## src/rtl/sram_arbiter.sv

```systemverilog
// sram_arbiter: shares one single-port SRAM between a router port and a host
// port. An owner keeps the SRAM for as long as its chip select stays high;
// grants are combinational so an accepted access reaches the SRAM in the
// same cycle. Read data comes back one cycle later and is steered to the
// port that issued the read.
// Optional feature: define ARB_ROUND_ROBIN_EN to break simultaneous
// requests in favour of the port that was not served last. By default the
// router always wins ties.
module sram_arbiter #(
  parameter int DATA_WIDTH = 8,
  parameter int ADDR_WIDTH = 8
) (
  input  logic                  clk,
  input  logic                  reset,
  input  logic                  r_cs,
  input  logic                  r_we,
  input  logic [ADDR_WIDTH-1:0] r_address,
  input  logic [DATA_WIDTH-1:0] r_wdata,
  output logic [DATA_WIDTH-1:0] r_rdata,
  input  logic                  h_cs,
  input  logic                  h_we,
  input  logic [ADDR_WIDTH-1:0] h_address,
  input  logic [DATA_WIDTH-1:0] h_wdata,
  output logic                  h_gnt,
  output logic                  r_gnt,
  output logic [DATA_WIDTH-1:0] h_rdata,
  output logic                  h_rvalid,
  output logic                  m_cs,
  output logic                  m_we,
  output logic [ADDR_WIDTH-1:0] m_address,
  output logic [DATA_WIDTH-1:0] m_wdata,
  input  logic [DATA_WIDTH-1:0] m_rdata,
  output logic [15:0]           r_count,
  output logic [15:0]           h_count
);

  typedef enum logic [1:0] {
    OWN_NONE   = 2'd0,
    OWN_ROUTER = 2'd1,
    OWN_HOST   = 2'd2
  } owner_t;

`ifdef ARB_ROUND_ROBIN_EN
  localparam bit RR_EN = 1'b1;
`else
  localparam bit RR_EN = 1'b0;
`endif

  owner_t owner;
  owner_t last_served;
  owner_t rd_src;
  owner_t winner;
  owner_t eff;

  // Pick a winner among the current requesters, ignoring any lock.
  always_comb begin
    winner = OWN_NONE;
    if (r_cs && h_cs) begin
      winner = (RR_EN && last_served == OWN_ROUTER) ? OWN_HOST : OWN_ROUTER;
    end else if (r_cs) begin
      winner = OWN_ROUTER;
    end else if (h_cs) begin
      winner = OWN_HOST;
    end
  end

  // Effective owner: a locked owner keeps the SRAM while its cs stays high;
  // reset forces the SRAM idle immediately, dropping any lock.
  always_comb begin
    eff = winner;
    if (reset) begin
      eff = OWN_NONE;
    end else if (owner == OWN_ROUTER && r_cs) begin
      eff = OWN_ROUTER;
    end else if (owner == OWN_HOST && h_cs) begin
      eff = OWN_HOST;
    end
  end

  assign r_gnt = (eff == OWN_ROUTER);
  assign h_gnt = (eff == OWN_HOST);
  assign m_cs  = (r_cs & r_gnt) | (h_cs & h_gnt);

  // Steer the granted port's command onto the SRAM; drive zeros when idle.
  always_comb begin
    m_we      = 1'b0;
    m_address = '0;
    m_wdata   = '0;
    case (eff)
      OWN_ROUTER: begin
        m_we      = r_we;
        m_address = r_address;
        m_wdata   = r_wdata;
      end
      OWN_HOST: begin
        m_we      = h_we;
        m_address = h_address;
        m_wdata   = h_wdata;
      end
      default: begin
        m_we      = 1'b0;
        m_address = '0;
        m_wdata   = '0;
      end
    endcase
  end

  // The router samples read data without a qualifier; the host gets a valid.
  assign h_rvalid = !reset && (rd_src == OWN_HOST);
  assign h_rdata  = h_rvalid ? m_rdata : '0;
  assign r_rdata  = m_rdata;

  // Ownership, fairness history, read steering and saturating grant counters.
  always_ff @(posedge clk) begin
    if (reset) begin
      owner       <= OWN_NONE;
      last_served <= OWN_HOST;
      rd_src      <= OWN_NONE;
      r_count     <= 16'd0;
      h_count     <= 16'd0;
    end else begin
      owner <= eff;
      if (eff != OWN_NONE) begin
        last_served <= eff;
      end
      rd_src <= (m_cs && !m_we) ? eff : OWN_NONE;
      if (r_gnt && r_cs && r_count != 16'hFFFF) begin
        r_count <= r_count + 16'd1;
      end
      if (h_gnt && h_cs && h_count != 16'hFFFF) begin
        h_count <= h_count + 16'd1;
      end
    end
  end

endmodule

```

## config.mk

```make
export PLATFORM = ihp-sg13g2
export DESIGN_NAME = sram_arbiter
export DESIGN_NICKNAME = d
export VERILOG_FILES = /design/src/rtl/sram_arbiter.sv
export SDC_FILE = /design/constraint.sdc
export NUM_CORES = 1
export LEC_CHECK = 0
export BUFFER_PORTS_ARGS = -buffer_cell sg13g2_buf_2
export CAP_MARGIN = 10
export CORE_MARGIN = 24
export CORE_UTILIZATION = 40
export DETAILED_ROUTE_END_ITERATION = 10
export GPL_ROUTABILITY_DRIVEN = 1
export PLACE_DENSITY_LB_ADDON = 0.1
export SYNTH_ARGS = -nofsm -noshare
export SYNTH_HDL_FRONTEND = slang
export SYNTH_SLANG_ARGS = --single-unit
```

## constraint.sdc

```tcl
create_clock -name clk -period 2.05 [get_ports clk]
set_input_delay 0.3075 -clock clk [delete_from_list [all_inputs] [get_ports clk]]
set_output_delay 0.3075 -clock clk [all_outputs]
set_load 0.05 [all_outputs]
```

## ihp-sg13g2_excerpts/config.mk

```make
# Some lines of ihp-sg13g2/config.mk
# A value set with ?= is a default, which the design's own settings replace.
export DONT_USE_CELLS += \
sg13g2_lgcp_1 \
sg13g2_sighold \
sg13g2_slgcp_1 \
sg13g2_dfrbp_2
export IO_PLACER_V ?= Metal2
export IO_PLACER_H ?= Metal3
export MIN_ROUTING_LAYER    ?= Metal2
export MAX_ROUTING_LAYER    ?= Metal5
```

## ihp-sg13g2_excerpts/tech.lef

```lef
# Some lines of ihp-sg13g2/lef/sg13g2_tech.lef
LAYER Metal2
  TYPE ROUTING ;
  DIRECTION VERTICAL ;
  PITCH 0.48 ;
  WIDTH 0.20 ;
END Metal2
LAYER Metal3
  TYPE ROUTING ;
  DIRECTION HORIZONTAL ;
  PITCH 0.42 ;
  WIDTH 0.20 ;
END Metal3
LAYER Metal4
  TYPE ROUTING ;
  DIRECTION VERTICAL ;
  PITCH 0.48 ;
  WIDTH 0.20 ;
END Metal4
LAYER Metal5
  TYPE ROUTING ;
  DIRECTION HORIZONTAL ;
  PITCH 0.42 ;
  WIDTH 0.20 ;
END Metal5
# Some lines of ihp-sg13g2/lef/sg13g2_stdcell.lef
SITE CoreSite
  CLASS CORE ;
  SIZE 0.48 BY 3.78 ;
END CoreSite
```

## ihp-sg13g2_excerpts/setRC.tcl

```tcl
# Some lines of ihp-sg13g2/setRC.tcl
# kohm/um and pF/um, for estimates until the routed wires are extracted.
set_layer_rc -layer Metal2 -resistance 2.53519E-03 -capacitance 1.69121E-04
set_layer_rc -layer Metal3 -resistance 1.54329E-03 -capacitance 1.82832E-04
set_layer_rc -layer Metal4 -resistance 6.31424E-04 -capacitance 1.66454E-04
set_layer_rc -layer Metal5 -resistance 6.84051E-04 -capacitance 8.57431E-05
set_wire_rc -signal -resistance 2.07259E-03 -capacitance 1.73072E-04
set_wire_rc -clock -resistance 2.48603E-03 -capacitance 1.44812E-04
```

## ihp-sg13g2_excerpts/cells.lib

```liberty
/* An excerpt, not the whole library; the values are those that the flow read. Cells: for some kinds
   of gate, the type with the most total area after synthesis (run 1). It also covers part of the
   worst setup path after layout (run 1). Some of that path's arcs have their delay table, with only
   the index points near the path's slews and loads. Of an arc's conditions, only those that set its
   delay on the path are kept. The other tables are samples, cut to their first index points. Other
   cells, attributes and tables are omitted. */
/* ihp-sg13g2/lib/sg13g2_stdcell_typ_1p20V_25C.lib */
library (sg13g2_stdcell_typ_1p20V_25C) {
  delay_model : table_lookup;
  capacitive_load_unit (1,pf);
  leakage_power_unit : "1pW";
  time_unit : "1ns";
  voltage_unit : "1V";
  nom_temperature : 25;
  nom_voltage : 1.2;
  operating_conditions (sg13g2_stdcell_typ_1p20V_25C) {
    process : 1;
    temperature : 25;
    voltage : 1.2;
  }
  power_lut_template (POWER_7x7ds1) {
    variable_1 : input_transition_time;
    variable_2 : total_output_net_capacitance;
  }
  lu_table_template (TIMING_DELAY_7x7ds1) {
    variable_1 : input_net_transition;
    variable_2 : total_output_net_capacitance;
  }
  power_lut_template (passive_POWER_7x1ds1) {
    variable_1 : input_transition_time;
  }
  cell (sg13g2_a21oi_1) {
    area : 9.072;
    cell_leakage_power : 114.477;
    pin (Y) {
      direction : "output";
      function : "!((A1*A2)+B1)";
      internal_power () {
        related_pin : "B1";
        rise_power (POWER_7x7ds1) {
          index_1 ("0.0186, 0.0966");
          index_2 ("0.001, 0.0234, 0.039");
          values ( \
            "0.00220478, 0.00264468, 0.0026041", \
            "0.00214634, 0.00240001, 0.00244723" \
          );
        }
      }
    }
    pin (A1) {
      direction : "input";
      capacitance : 0.00301392;
    }
    pin (A2) {
      direction : "input";
      capacitance : 0.00304949;
    }
    pin (B1) {
      direction : "input";
      capacitance : 0.00287829;
    }
  }
  cell (sg13g2_a22oi_1) {
    area : 10.8486;
    pin (Y) {
      direction : "output";
      function : "!((A1*A2)+(B1*B2))";
      timing () {
        related_pin : "B1";
        timing_sense : negative_unate;
        timing_type : combinational;
        when : "(A1 * !A2)";
        cell_fall (TIMING_DELAY_7x7ds1) {
          index_1 ("0.0966, 0.174, 0.3294");
          index_2 ("0.001, 0.0234, 0.039");
          values ( \
            "0.0650739, 0.169775, 0.234439", \
            "0.0807496, 0.201356, 0.269038", \
            "0.101953, 0.253105, 0.329126" \
          );
        }
      }
    }
    pin (A1) {
      direction : "input";
      capacitance : 0.00310361;
    }
    pin (A2) {
      direction : "input";
      capacitance : 0.00309569;
    }
    pin (B1) {
      direction : "input";
      capacitance : 0.00303787;
    }
    pin (B2) {
      direction : "input";
      capacitance : 0.00301539;
    }
  }
  cell (sg13g2_and2_1) {
    area : 9.072;
    cell_leakage_power : 137.61;
    pin (X) {
      direction : "output";
      function : "(A*B)";
    }
    pin (A) {
      direction : "input";
      capacitance : 0.00254256;
    }
    pin (B) {
      direction : "input";
      capacitance : 0.00253612;
    }
  }
  cell (sg13g2_buf_1) {
    area : 7.2576;
    pin (X) {
      direction : "output";
      function : "A";
      timing () {
        related_pin : "A";
        timing_sense : positive_unate;
        timing_type : combinational;
        cell_rise (TIMING_DELAY_7x7ds1) {
          index_1 ("0.0186, 0.0966");
          index_2 ("0.0234, 0.039");
          values ( \
            "0.115315, 0.158891", \
            "0.149228, 0.192875" \
          );
        }
      }
    }
    pin (A) {
      direction : "input";
      capacitance : 0.00226339;
    }
  }
  cell (sg13g2_dfrbpq_1) {
    area : 48.9888;
    cell_leakage_power : 510.516;
    pin (Q) {
      direction : "output";
      function : "IQ";
      timing () {
        related_pin : "CLK";
        timing_sense : non_unate;
        timing_type : rising_edge;
        cell_fall (TIMING_DELAY_7x7ds1) {
          index_1 ("0.0186, 0.0966");
          index_2 ("0.001, 0.0234, 0.039");
          values ( \
            "0.154285, 0.209118, 0.243731", \
            "0.191894, 0.246853, 0.281603" \
          );
        }
      }
    }
    pin (CLK) {
      direction : "input";
      capacitance : 0.00276968;
      internal_power () {
        rise_power (passive_POWER_7x1ds1) {
          index_1 ("0.0186, 0.0966, 0.174");
          values ( \
            "0.0110468, 0.0106605, 0.0106869" \
          );
        }
      }
    }
    pin (D) {
      direction : "input";
      capacitance : 0.00141962;
    }
    pin (RESET_B) {
      direction : "input";
      capacitance : 0.00508666;
    }
    ff (IQ,IQN) {
      clear : "RESET_B'";
      clocked_on : "CLK";
      next_state : "D";
    }
  }
  cell (sg13g2_inv_1) {
    area : 5.4432;
    cell_leakage_power : 63.0032;
    pin (Y) {
      direction : "output";
      function : "!(A)";
    }
    pin (A) {
      direction : "input";
      capacitance : 0.00286745;
    }
  }
  cell (sg13g2_nand2b_1) {
    area : 9.072;
    pin (Y) {
      direction : "output";
      function : "!(!A_N*B)";
      timing () {
        related_pin : "A_N";
        timing_sense : positive_unate;
        timing_type : combinational;
        cell_fall (TIMING_DELAY_7x7ds1) {
          index_1 ("0.0186, 0.0966, 0.174");
          index_2 ("0.001, 0.0234");
          values ( \
            "0.0626503, 0.158686", \
            "0.0948581, 0.191487", \
            "0.11484, 0.211766" \
          );
        }
      }
    }
    pin (A_N) {
      direction : "input";
      capacitance : 0.00224218;
    }
    pin (B) {
      direction : "input";
      capacitance : 0.00302537;
    }
  }
}
```

======== Word-level counts from Yosys, hierarchy flattened ========
Cells that the tools add are included.
operators by class
  equality and inequality tests ........... 7
  mux-type cells .......................... 10
  bitwise operators ....................... 4
  reduce and logical (&&, ||, !) cells .... 12
  add/sub/neg operators ................... 2
operators with widths
  cell                                                             number
  16-bit by 1-bit adder with 16-bit output, second input constant  2
  16-bit inequality test, second input constant                    2
  8-bit one-hot mux with 2 select lines                            2
  2-bit 2-to-1 mux                                                 6
  1-bit logical AND                                                9
  8-bit 2-to-1 mux                                                 1
  2-bit == test, second input constant                             3
  2-bit by 1-bit == test with 1-bit output, second input constant  2
  1-bit bitwise AND                                                2
  1-bit logical NOT                                                2
  1-bit one-hot mux with 2 select lines                            1
  2-bit OR reduction                                               1
  1-bit inverter                                                   1
  1-bit bitwise OR                                                 1
word-level totals
  logic and storage cells ................. 39
  output and inout bits ................... 69
  register bits after elaboration ......... 36

======== Longest topological paths before layout ========
Gate-level depths: netlist (run 1).
  depth after elaboration ................. 12
  depth in mapped cells ................... 8

======== Worst setup path before layout (run 1) ========
No wires, ideal clock.
  kind .................................... input to output
  start point ............................. in reset
  end point ............................... out m_address[0]
  stages on the path ...................... 8
  arrival ................................. 1.192 ns
  slack ................................... 0.551 ns
  data required time ...................... 1.742 ns
  path buffers ............................ 3
  path through ............................ nand2b_1 a21o_1 buf_2 inv_1 buf_2 buf_2 a22oi_1 inv_1
on the way
  word-level cells in the longest chain between the ends .. 3
  elaborated cells on any way between the ends .. 4
  classes of those cells .................. eq/ne (2); mux (2)
ends and longest elaborated chain
  element                                RTL line  RTL
  from (decl)                            14        input logic reset,
  2-bit 2-to-1 mux                       71        if (reset) begin
  2-bit == test                          -
  named net h_gnt                        24        output logic h_gnt,
  8-bit one-hot mux with 2 select lines  89        case (eff)
  to (decl)                              30        output logic [ADDR_WIDTH-1:0] m_address,
The timed path passes the listed nets, and every way through them passes these cells.

======== Worst setup path in the final report (run 1) ========
  start point ............................. reg owner[0]
  end point ............................... out m_wdata[1]
on the way
  word-level cells in the longest chain between the ends .. 7
  elaborated cells on any way between the ends .. 10
  classes of those cells .................. eq/ne (4); mux (4); reduce/logical (2)
ends and longest elaborated chain
  element                                                                           RTL line  RTL
  from (decl)                                                                       49        owner_t owner;
  from (signal assigned)                                                            116       owner <= OWN_NONE;
  from (signal assigned)                                                            122       owner <= eff;
  2-bit == test                                                                     75        end else if (owner == OWN_HOST && h_cs) begin
  1-bit logical AND                                                                 75
  2-bit 2-to-1 mux                                                                  75
  2-bit 2-to-1 mux (*)                                                              73        end else if (owner == OWN_ROUTER && r_cs) begin
  2-bit 2-to-1 mux (*)                                                              71
  2-bit == test / 2-bit by 1-bit == test with 1-bit output (equally long branches)  89
  8-bit one-hot mux with 2 select lines (*)                                         89
  to (decl)                                                                         31        output logic [DATA_WIDTH-1:0] m_wdata,
Every way passes the cells marked *; elsewhere a longest branch is shown, timed or not.

======== Cells and area after synthesis (run 1), for the excerpt's cell types ========
cells by type
  cell              number  total area (um2)
  dfrbpq_1          36      1763.6
  a21oi_1           23      208.7
  inv_1             37      201.4
  and2_1            21      190.5
  a22oi_1           17      184.4
  buf_1             13      94.3
  nand2b_1          3       27.2
  other types (24)  131     1395.3
  total             281     4065.4

======== Worst setup path after layout (run 1), arc by arc ========
Extracted parasitics: loads include the wires, and delays are computed at the effective capacitance, not at the whole load.
launch
  kind .................................... register to output
  clock arrival at the launching flip-flop .. 0.2254 ns
arc by arc
  cell      pins    edges       input wire delay (ns)  input slew (ns)  load (pF)  arc delay (ns)  output arrival (ns)
  dfrbpq_1  CLK->Q  rise->fall  0.0000                 0.0441           0.0073     0.1819          0.4073
  nand2b_1  A_N->Y  fall->fall  0.0001                 0.0314           0.0045     0.0829          0.4903
  a21o_1    A2->X   fall->fall  0.0000                 0.0415           0.0150     0.1501          0.6404
  inv_1     A->Y    fall->rise  0.0002                 0.0622           0.0297     0.1264          0.7670
  buf_2     A->X    rise->rise  0.0003                 0.1281           0.0309     0.1500          0.9174
  buf_1     A->X    rise->rise  0.0002                 0.0742           0.0341     0.1693          1.0869
  a22oi_1   B1->Y   rise->fall  0.0004                 0.1447           0.0056     0.0984          1.1856
  inv_1     A->Y    fall->rise  0.0000                 0.0716           0.0046     0.0465          1.2322
  buf_2     A->X    rise->rise  0.0000                 0.0362           0.0561     0.1472          1.3795
at the end point
  arrival ................................. 1.3806 ns
  data required time ...................... 1.7425 ns
  slack ................................... 0.3619 ns

==> results of run 1 <==
[cells in the mapped netlist, types with 2 or more instances]
cell / number / area (um2)
sg13g2_inv_1: 37 / 201
sg13g2_dfrbpq_1: 36 / 1760
sg13g2_a21oi_1: 23 / 209
sg13g2_and2_1: 21 / 191
sg13g2_nor3_1: 20 / 181
sg13g2_a22oi_1: 17 / 184
sg13g2_nor2_1: 14 / 102
sg13g2_buf_1: 13 / 94.3
sg13g2_nand2_1: 10 / 72.6
sg13g2_buf_2: 9 / 81.6
sg13g2_nand4_1: 9 / 98.0
sg13g2_nor4_1: 8 / 87.1
sg13g2_o21ai_1: 8 / 72.6
sg13g2_and3_1: 7 / 88.9
sg13g2_nand3_1: 7 / 63.5
sg13g2_nor2b_1: 7 / 63.5
sg13g2_mux2_1: 6 / 109
sg13g2_a221oi_1: 5 / 72.6
sg13g2_and4_1: 5 / 72.6
sg13g2_buf_4: 3 / 43.5
sg13g2_nand2b_1: 3 / 27.2
sg13g2_nor4_2: 3 / 65.3
sg13g2_or3_1: 2 / 25.4
[worst max-delay path, cell delays in order (launching register included)]
cell	delay (ns)
sg13g2_dfrbpq_1	0.18
sg13g2_nand2b_1	0.08
sg13g2_a21o_1	0.15
sg13g2_inv_1	0.13
sg13g2_buf_2	0.15
sg13g2_buf_1	0.17
sg13g2_a22oi_1	0.10
sg13g2_inv_1	0.05
sg13g2_buf_2	0.15
[metrics by stage]
| stage | utilization [%] | setup slack, ns | power [mW] | hold slack, ns | area [um2] |
|---|---|---|---|---|---|
| floorplan | - | 0.551 | 1.08 | 0.418 | 4320 |
| global placement | 53.2 | 0.424 | 1.15 | 0.300 | 5270 |
| detailed placement | 53.2 | 0.358 | 1.15 | 0.309 | 5270 |
| CTS | 54.7 | 0.333 | 1.49 | 0.246 | 5420 |
| global route | 54.7 | 0.205 | 1.53 | 0.249 | 5420 |
| finish | 54.7 | 0.362 | 1.48 | 0.255 | 5420 |
[state kept, by name (all words and copies together) (netlist names)]
register	count
h_count	16
owner	2
rd_src	2
r_count	16
[worst paths after layout]
kind | from | slack (ns) | to
hold reg to reg | r_count[12]$_SDFFE_PP0P_ | 0.33 | r_count[12]$_SDFFE_PP0P_
hold / removal | reset | 0.26 | h_count[0]$_SDFFE_PP0P_
setup reg to reg | owner[0]$_SDFF_PP0_ | 0.75 | h_count[14]$_SDFFE_PP0P_
setup / recovery | owner[0]$_SDFF_PP0_ | 0.36 | m_wdata[1]
[area by class of cell]
| cell class | count | share of cell area [%] |
|---|---|---|
| repair buffers | 132 | 21.5 |
| clock buffers | 9 | 2.41 |
| inverters | 37 | 3.72 |
| flip-flops and latches | 36 | 32.5 |
| tie cells | 36 | 4.82 |
| clock inverters | 4 | 0.402 |
| multi-input cells | 182 | 34.6 |
[placed cells by master (no fill, tap or decap), types with 8 or more instances in the layout]
cell type / n
sg13g2_a21oi_1: 23
sg13g2_a22oi_1: 17
sg13g2_and2_1: 21
sg13g2_buf_1: 17
sg13g2_buf_2: 115
sg13g2_buf_4: 9
sg13g2_dfrbpq_1: 36
sg13g2_inv_1: 41
sg13g2_nand2_1: 10
sg13g2_nand4_1: 9
sg13g2_nor2_1: 14
sg13g2_nor3_1: 20
sg13g2_nor4_1: 8
sg13g2_o21ai_1: 8
sg13g2_tiehi: 36
[power by group through the flow]
stage	clock, mW	combinational [mW]	sequential, mW
after floorplan	0	0.108	0.976
after global placement	0	0.178	0.972
final	0.337	0.181	0.960
after detailed placement	0	0.181	0.972
after CTS	0.349	0.181	0.960
after global routing	0.378	0.195	0.960
[cell families after synthesis]
family	Yosys count	share of synthesized area, %
and+or+nand+nor	122	29.9
buffers and inverters	62	10.4
AOI/OAI and AO/OA	54	13.6
DFF	36	43.4
muxes	6	2.68
other	1	0.179
[metal layers]
layer | GRT usage, % | wire length, um | vias to the layer above
Metal3 | 8.23 | 3610 | 47
Metal5 | 0 | 0 | -
Metal2 | 20.3 | 7180 | 1032
Metal4 | 0.0210 | 216 | 0
Metal1 | - | - | 1277
==> metrics.csv, run 1 <==
metric,value,unit
Avg WL per Cell,25.3,um
estimated wirelength of the detail-placed design,9140,um
H-tree level count,3,
first-pass GRT wire length,16300,um
highest clock rate,592,MHz
nets@finish,480,
number of buffers inserted by port buffering,114,
I/O pin count,115,
Critical Path Fanout Max,8,
number of register bits inferred by synthesis,36,
number of iterations in the first detailed-routing pass,4,
gpl congestion,0.504,
FF-to-FF path depth,7,
post-CTS clock slew at the launch and capture registers of the worst setup and hold paths,0.04,ns
initial core utilization,41.0,%
TritonCTS clock tree,built,
FILL cells,598,
clock network power share,22.8,%
"Period Utilization, post-route",82.3,%
"Setup Fix Bufs, Post-CTS",0,
global-route total usage across every layer,6.76,%
setup violators final,0,
pin slew with the least headroom to its limit,0.335,ns
internal power,1.18,mW
critical path data arrival time,1.38,ns
total wire length after detailed routing,11000,um
number of cells traversed by the worst hold path,2,
startpoint-to-endpoint class of the critical path,flop to output port,
clock buffer depth,2,
Post-Synthesis Cell Area,4070,um2
sequential cell fraction of total power,64.9,%
max-fanout violation count,0,
proportion of layout cells with a drive suffix above 1,29.8,%
# diodes,0,
placed instance count,423,
Slew HR,86.7,%
final critical delay including setup and external delays,1.69,ns
data required time at the worst endpoint,1.74,ns
signed area change from the synthesized netlist to the final layout,33.3,%
distinct cell type count of the synthesized netlist,31,
clk sink count,36,
root buf cell,sg13g2_buf_4,
number of buffers created by CTS,9,
Skew-Pair Late Insertion Delay,0.23,ns
number of slew-limit violations in the final report,0,
Residual DRC,0,
cts hold-fix bufs,0,
GRT overflow,0,
vertical die dimension,149,um
switching power of the nets,297,uW
final setup skew,0.00593,ns
storage element area,1760,um2
core outline area,9910,um2
count of max-cap constraint violations,0,
leading register cell type out of synthesis,sg13g2_dfrbpq_1,
number of vias per cell,5.40,
post-route setup TNS,0,ns
number of hold violations in the final report,0,
Switching Share,20.1,%
instance count of the mapped netlist,281,
x dimension of the die,149,um
initial DRC count,114,
initial antenna violation count,0,
Critical Path End Type,output port,
vias in the first global route,2333,
outcome,finished clean,
cell leakage power,300,nW
maximum number of pins on one net before global-route repair,9,
Pwr per Cell Area,273,nW/um2
Comb power frac,12.3,%
type of the worst min-delay path,primary input to flop,
maximum vdd drop,1990,uV
mean area per synthesized cell,14.5,um2
final std cells w/o fill,436,
unrepaired setup endpoints after global routing,false,
Multi-input gate area,1870,um2
type of origin of the critical path,flop,
proportion of synthesized chip area in sequential cells,43.4,%
number of warnings issued by yosys,1,
count of standard-cell rows,26,
number of well-tap cells placed,0,
area enclosed by the die boundary,22100,um2
quantity of gates resized following cts,0,
number of vias after detailed routing,2356,
number of nets with antenna violations after detailed routing,0,
(Power assumes the default switching activity.)
==> run 2, diff against run 1 <==
--- a/config.mk
+++ b/config.mk
@@ -5,6 +5,7 @@
 export SDC_FILE = /design/constraint.sdc
 export NUM_CORES = 1
 export LEC_CHECK = 0
+export ABC_AREA = 1
 export BUFFER_PORTS_ARGS = -buffer_cell sg13g2_buf_2
 export CAP_MARGIN = 10
 export CORE_MARGIN = 24
==> constraint.sdc (replaced) <==
create_clock -name clk -period 1.4 [get_ports clk]
set_input_delay 0.21 -clock clk [delete_from_list [all_inputs] [get_ports clk]]
set_output_delay 0.21 -clock clk [all_outputs]
set_load 0.05 [all_outputs]
==> run 2 against run 1 <==
Net effect:
- the run now ends with negative setup slack unresolved
- setup slack got worse by 0.49 ns
- area after synthesis grew 0.40%
- sequential power is 49% higher
- clock skew rose by 0.0053 ns
- critical path depth increased by 6
- first-iteration DRC count grew 31%
- cell area up 27%
- worst hold slack worse by 0.10 ns
- clock power is 58% higher
- total power increased by 61%
- register-to-register slack got worse by 0.87 ns
- critical path type is now flop to flop
- critical endpoint is now r_count[11]$_SDFFE_PP0P_
- largest power group unchanged
==> metrics.csv, run 2 <==
metric,value,unit,change
dominant combinational cell family by area after synthesis,simple AND/OR/NAND/NOR gates,,unchanged
distinct cell type count of the synthesized netlist,25,,was 31
critical path data arrival time,1.63,ns,was 1.38 ns
Skew-Pair Late Insertion Delay,0.23,ns,about the same
startpoint-to-endpoint class of the critical path,flop to flop,,was flop to output port
area enclosed by the die boundary,22200,um2,was 22100 um2
first-pass GRT wire length,17900,um,was 16300 um
initial antenna violation count,0,,unchanged
setup violators final,47,,was 0
"commonest non-fill, non-tap cell in the layout",sg13g2_buf_2,,unchanged
area share of xor/xnor cells in the synthesized design,4.62,%,was 0%
portion of synthesized cell area occupied by the leading cell type,43.2,%,was 43.4%
estimated wirelength of the detail-placed design,8820,um,was 9140 um
Critical Path End Type,flop,,was output port
gpl congestion,0.602,,was 0.504
leading registers by flop count,"h_count (16), r_count (16)",,unchanged
pin slew with the least headroom to its limit,0.230,ns,was 0.335 ns
proportion of synthesized chip area in sequential cells,43.2,%,was 43.4%
initial core utilization,41.2,%,was 41.0%
vertical die dimension,149,um,about the same
TritonCTS clock tree,built,,unchanged
"Period Utilization, post-route",109,%,
placed instance count,493,,was 423
"basic-gate share of the synthesized area counting and, or, nand and nor cells",28.7,%,was 29.9%
core outline area,9910,um2,unchanged
share of the synthesized area in compound gates (AO/OA/AOI/OAI),13.5,%,was 13.6%
number of nets with antenna violations after detailed routing,0,,unchanged
cell leakage power,231,nW,was 300 nW
final std cells w/o fill,558,,was 436
root buf cell,sg13g2_buf_4,,unchanged
number of iterations in the first detailed-routing pass,4,,unchanged
cell taking the most area after synthesis,sg13g2_dfrbpq_1,,unchanged
type of origin of the critical path,flop,,unchanged
outcome,"complete, but fails checks",,was finished clean
violations in the final reports,negative setup slack,,
Avg WL per Cell,21.8,um,was 25.3 um
Critical Path Fanout Max,7,,was 8
number of well-tap cells placed,0,,unchanged
clock buffer depth,2,,unchanged
most used cells in the layout excluding fill and tap cells,"103 x sg13g2_buf_2, 81 x sg13g2_buf_1, 43 x sg13g2_inv_1, 36 x sg13g2_tiehi, 32 x sg13g2_nand2_1",,"was 115 x sg13g2_buf_2, 41 x sg13g2_inv_1, 36 x sg13g2_dfrbpq_1, 36 x sg13g2_tiehi, 23 x sg13g2_a21oi_1"
least setup slack across all paths after layout,-0.123,ns,was 0.362 ns
final setup skew,0.0112,ns,was 0.00593 ns
instance count of the mapped netlist,307,,was 281
Post-Synthesis Cell Area,4080,um2,was 4070 um2
share of cell area taken by muxes after synthesis,0,%,was 2.68%
leading register cell type out of synthesis,sg13g2_dfrbpq_1,,unchanged
number of vias after detailed routing,2616,,was 2356
clk sink count,36,,unchanged
# diodes,0,,unchanged
final critical delay including setup and external delays,1.52,ns,
signed area change from the synthesized netlist to the final layout,68.9,%,was 33.3%
Metal3 wire len,5210,um,was 3610 um
x dimension of the die,149,um,about the same
type of the worst min-delay path,primary input to flop,,unchanged
H-tree level count,3,,unchanged
GRT overflow,0,,unchanged
Residual DRC,0,,unchanged
highest clock rate,656,MHz,
number of buffers created by CTS,9,,unchanged
post-route setup TNS,-2.83,ns,was 0 ns
global-route total usage across every layer,7.34,%,was 6.76%
leading post-synthesis cells by instance count,"55 x sg13g2_nand2_1, 41 x sg13g2_inv_1, 36 x sg13g2_dfrbpq_1, 29 x sg13g2_o21ai_1, 24 x sg13g2_nor2_1",,"was 37 x sg13g2_inv_1, 36 x sg13g2_dfrbpq_1, 23 x sg13g2_a21oi_1, 21 x sg13g2_and2_1, 20 x sg13g2_nor3_1"
data required time at the worst endpoint,1.51,ns,was 1.74 ns
proportion of layout cells with a drive suffix above 1,40.9,%,was 29.8%
I/O pin count,115,,unchanged
Slew HR,90.8,%,was 86.7%
cts hold-fix bufs,0,,unchanged
number of buffers inserted by port buffering,114,,unchanged
number of hold violations in the final report,0,,unchanged
mean area per synthesized cell,13.3,um2,was 14.5 um2
count of standard-cell rows,26,,unchanged
maximum number of pins on one net before global-route repair,9,,unchanged
most repeated cell in the gate-level netlist after synthesis,sg13g2_nand2_1,,was sg13g2_inv_1
nets@finish,599,,was 480
routed wl Metal4,335,um,was 216 um
number of warnings issued by yosys,1,,unchanged
number of register bits inferred by synthesis,36,,unchanged
top area cells in the synthesized netlist,"sg13g2_dfrbpq_1 43%, sg13g2_nand2_1 9.8%, sg13g2_o21ai_1 6.4%",,"was sg13g2_dfrbpq_1 43%, sg13g2_a21oi_1 5.1%, sg13g2_inv_1 5.0%"
number of vias per cell,4.69,,was 5.40
count of max-cap constraint violations,0,,unchanged
max-fanout violation count,0,,unchanged
total wire length after detailed routing,12200,um,was 11000 um
unrepaired setup endpoints after global routing,true,,was false
Pwr per Cell Area,345,nW/um2,was 273 nW/um2
post-CTS clock slew at the launch and capture registers of the worst setup and hold paths,0.04,ns,about the same
initial DRC count,149,,was 114
post-route Metal2 wirelength,6640,um,was 7180 um
number of slew-limit violations in the final report,0,,unchanged
maximum vdd drop,6950,uV,was 1990 uV
vias in the first global route,2639,,was 2333
## run 2: cell count changes in the layout (fill, tap and decap cells not counted), moves of 20 or more
cell / previous run / this run
sg13g2_buf_1: 17 / 81
sg13g2_buf_4: 9 / 29
sg13g2_o21ai_1: 8 / 29
sg13g2_nor3_1: 20 / 0
sg13g2_nand2_1: 10 / 32
sg13g2_nand2_2: 0 / 29
## run 2: repair_timing
action                                 in CTS  in global routing
pin swaps                                  19                 14
setup buffers                              35                 23
endpoints found under the hold margin       0                  0
setup endpoints to repair                  48                 52
gates resized for setup                    47                 49
## run 2: metrics by stage
stage	worst slack [ns]	total power, mW	cell area [um2]	hold slack (ns)	utilization, %
global placement	-0.0416	1.78	5770	0.297	58.2
CTS	-0.102	2.36	6410	0.140	64.7
floorplan	-0.286	1.66	4430	0.342	-
finish	-0.123	2.38	6900	0.153	69.6
global route	-0.264	2.48	6900	0.132	69.6
detailed placement	-0.113	1.79	5770	0.303	58.2
## run 2: layout make-up
class                      count  area (um2)
fill                         524        3010
timing repair buffer         221        2350
multi-input combinational    208        2100
sequential                    36        1780
tie                           36         261
inverter                      41         238
clock buffer                  12         152
clock inverter                 4        21.8
## run 2: path summary, 6_finish.rpt
path / from / end / slack (ns) / cells past startpoint
worst min register to register: r_count[14]$_SDFFE_PP0P_ / r_count[14]$_SDFFE_PP0P_ / 0.31 / 2
worst max register to register: r_count[0]$_SDFFE_PP0P_ / r_count[11]$_SDFFE_PP0P_ / -0.12 / 14
worst min-delay path: reset / owner[0]$_SDFF_PP0_ / 0.15 / 2
worst max-delay path: r_count[0]$_SDFFE_PP0P_ / r_count[11]$_SDFFE_PP0P_ / -0.12 / 14
## run 2: layer usage
layer   up-vias  global-route usage, %  part of all wire, %
Metal5        -                      0                    0
Metal4        0                  0.189                  2.7
Metal3       52                   11.0                   43
Metal2     1117                   19.0                   54
Metal1     1447                      -                    -
## run 2: critical path, stage by stage (launching register included)
cell	delay [ns]
sg13g2_dfrbpq_2	0.19
sg13g2_nand3_1	0.11
sg13g2_nor2b_2	0.09
sg13g2_nand2_2	0.08
sg13g2_nor2b_2	0.08
sg13g2_nand4_1	0.11
sg13g2_nor2_1	0.11
sg13g2_nand3_1	0.13
sg13g2_buf_1	0.10
sg13g2_nor3_2	0.08
sg13g2_nor2_2	0.08
sg13g2_buf_8	0.09
sg13g2_buf_1	0.07
sg13g2_a21oi_2	0.06
sg13g2_nor2_2	0.04
## run 2: cell families (layout without fill, tap and decap cells)
logic type,count (synthesis),count (layout)
and+or+nand+nor,138,138
buffers and inverters,62,278
AOI/OAI and AO/OA,57,57
DFF,36,36
xor gates and xnor gates,13,13
other,1,36
## run 2: report_power, final
part	internal, mW	switching, mW
Sequential	1.42	0.00906
Combinational	0.174	0.247
Clock	0.268	0.263
Total	1.86	0.519
==> run 3, diff against run 2 <==
--- a/config.mk
+++ b/config.mk
@@ -13,6 +13,7 @@
 export DETAILED_ROUTE_END_ITERATION = 10
 export GPL_ROUTABILITY_DRIVEN = 1
 export PLACE_DENSITY_LB_ADDON = 0.1
+export SETUP_SLACK_MARGIN = 0.5
 export SYNTH_ARGS = -nofsm -noshare
 export SYNTH_HDL_FRONTEND = slang
 export SYNTH_SLANG_ARGS = --single-unit
==> run 3 against run 2 <==
Net effect:
- the flow still finishes with violations (negative setup slack)
- count of clock-buffer cells in the layout did not move
- final cell count shrank 0.54%
- critical path type unchanged
- largest cell class unchanged
- clock skew shrank 0.0040 ns
- via count is 1.1% lower
- wire length fell by 3.0%
- highest routed layer unchanged
- cell area is 6.6% higher
==> metrics.csv, run 3 (synthesis results as in run 2) <==
metric,value,unit,change
outcome,"complete, but fails checks",,unchanged
violations in the final reports,negative setup slack,,unchanged
post-route Metal2 wirelength,6260,um,was 6640 um
global-route total usage across every layer,7.21,%,was 7.34%
number of vias after detailed routing,2586,,was 2616
Slew HR,90.6,%,was 90.8%
type of the worst min-delay path,primary input to flop,,unchanged
cell leakage power,232,nW,was 231 nW
core outline area,9910,um2,unchanged
setup violators final,52,,was 47
root buf cell,sg13g2_buf_4,,unchanged
TritonCTS clock tree,built,,unchanged
area enclosed by the die boundary,22200,um2,unchanged
nets@finish,596,,was 599
GRT overflow,0,,unchanged
initial antenna violation count,0,,unchanged
clock buffer depth,2,,unchanged
count of max-cap constraint violations,0,,unchanged
x dimension of the die,149,um,unchanged
H-tree level count,3,,unchanged
number of buffers created by CTS,9,,unchanged
critical path data arrival time,1.63,ns,about the same
number of buffers inserted by port buffering,114,,unchanged
Pwr per Cell Area,331,nW/um2,was 345 nW/um2
I/O pin count,115,,unchanged
# diodes,0,,unchanged
unrepaired setup endpoints after global routing,true,,unchanged
data required time at the worst endpoint,1.51,ns,about the same
Critical Path End Type,flop,,unchanged
total wire length after detailed routing,11800,um,was 12200 um
highest clock rate,655,MHz,was 656 MHz
final critical delay including setup and external delays,1.53,ns,was 1.52 ns
number of vias per cell,4.66,,was 4.69
number of iterations in the first detailed-routing pass,4,,unchanged
Util after Layout,74.2,%,was 69.6%
initial core utilization,41.2,%,unchanged
number of slew-limit violations in the final report,0,,unchanged
first-pass GRT wire length,17700,um,was 17900 um
final setup skew,0.00724,ns,was 0.0112 ns
gpl congestion,0.611,,was 0.602
Avg WL per Cell,21.3,um,was 21.8 um
"Period Utilization, post-route",109,%,about the same
least setup slack across all paths after layout,-0.128,ns,was -0.123 ns
proportion of layout cells with a drive suffix above 1,45.6,%,was 40.9%
number of nets with antenna violations after detailed routing,0,,unchanged
vertical die dimension,149,um,unchanged
Critical Path Fanout Max,3,,was 7
leading registers by flop count,"h_count (16), r_count (16)",,unchanged
signed area change from the synthesized netlist to the final layout,80.0,%,was 68.9%
vias in the first global route,2665,,was 2639
most used cells in the layout excluding fill and tap cells,"94 x sg13g2_buf_2, 62 x sg13g2_buf_1, 40 x sg13g2_inv_1, 36 x sg13g2_tiehi, 36 x sg13g2_buf_8",,"was 103 x sg13g2_buf_2, 81 x sg13g2_buf_1, 43 x sg13g2_inv_1, 36 x sg13g2_tiehi, 32 x sg13g2_nand2_1"
count of standard-cell rows,26,,unchanged
estimated wirelength of the detail-placed design,8740,um,was 8820 um
type of origin of the critical path,flop,,unchanged
number of well-tap cells placed,0,,unchanged
max-fanout violation count,0,,unchanged
Metal3 wire len,5360,um,was 5210 um
pin slew with the least headroom to its limit,0.236,ns,was 0.230 ns
post-CTS clock slew at the launch and capture registers of the worst setup and hold paths,0.04,ns,about the same
clk sink count,36,,unchanged
Skew-Pair Late Insertion Delay,0.23,ns,about the same
"commonest non-fill, non-tap cell in the layout",sg13g2_buf_2,,unchanged
maximum vdd drop,5550,uV,was 6950 uV
startpoint-to-endpoint class of the critical path,flop to flop,,unchanged
initial DRC count,103,,was 149
cts hold-fix bufs,0,,unchanged
post-route setup TNS,-3.53,ns,was -2.83 ns
routed wl Metal4,205,um,was 335 um
Residual DRC,0,,unchanged
number of hold violations in the final report,0,,unchanged
maximum number of pins on one net before global-route repair,9,,unchanged
run 3: path summary, 6_finish.rpt:
path	start	to	slack [ns]	depth (start not counted)
setup / recovery	h_count[1]$_SDFFE_PP0P_	h_count[1]$_SDFFE_PP0P_	-0.13	12
hold / removal	reset	r_count[7]$_SDFFE_PP0P_	0.23	2
setup reg to reg	h_count[1]$_SDFFE_PP0P_	h_count[1]$_SDFFE_PP0P_	-0.13	12
hold reg to reg	r_count[12]$_SDFFE_PP0P_	r_count[12]$_SDFFE_PP0P_	0.31	2
run 3: layout make-up:
type	count	area, um2
fill	445	2560
tie	36	261
clock inverter	4	21.8
inverter	41	258
multi-input combinational	208	2110
sequential	36	1780
timing repair buffer	218	2770
clock buffer	12	152
run 3: repair_timing:
item	4_1_cts	5_1_grt
setup endpoints to repair	68	78
cloned	0	0
pin swaps	23	21
setup buffers	34	10
gates resized for setup	107	49
run 3: metrics by stage:
step	cell area [um2]	cells	setup slack (ns)	total power, mW	hold slack [ns]
6_report	7350	555	-0.128	2.43	0.225
5_1_grt	7350	555	-0.308	2.53	0.226
4_1_cts	6980	545	-0.198	2.42	0.220
3_5_place_dp	5830	495	-0.196	1.80	0.305
3_3_place_gp	5830	495	-0.140	1.79	0.295
2_1_floorplan	4610	342	-0.286	1.69	0.329
run 3: metal layers:
layer	global-route usage, %	up-vias	part of all wire [%]
Metal4	0.105	0	1.7
Metal2	17.7	1107	53
Metal3	11.7	28	45
Metal1	-	1451	-
Metal5	0	-	0
run 3: power breakdown:
part / total [mW] / internal [mW] / switching, mW
clock: 0.528 / 0.268 / 0.260
sequential: 1.42 / 1.42 / 0.00810
combinational: 0.482 / 0.222 / 0.261
run 3: critical path, cell delays in order, from the launching register on:
cell	delay [ns]
sg13g2_dfrbpq_2	0.19
sg13g2_nand2_2	0.06
sg13g2_nor3_2	0.13
sg13g2_nand4_1	0.16
sg13g2_nor3_2	0.13
sg13g2_nand3_1	0.14
sg13g2_nor3_2	0.11
sg13g2_nand3_1	0.13
sg13g2_buf_2	0.14
sg13g2_buf_8	0.09
sg13g2_nand3_1	0.04
sg13g2_nand2_1	0.06
sg13g2_nor2_2	0.05
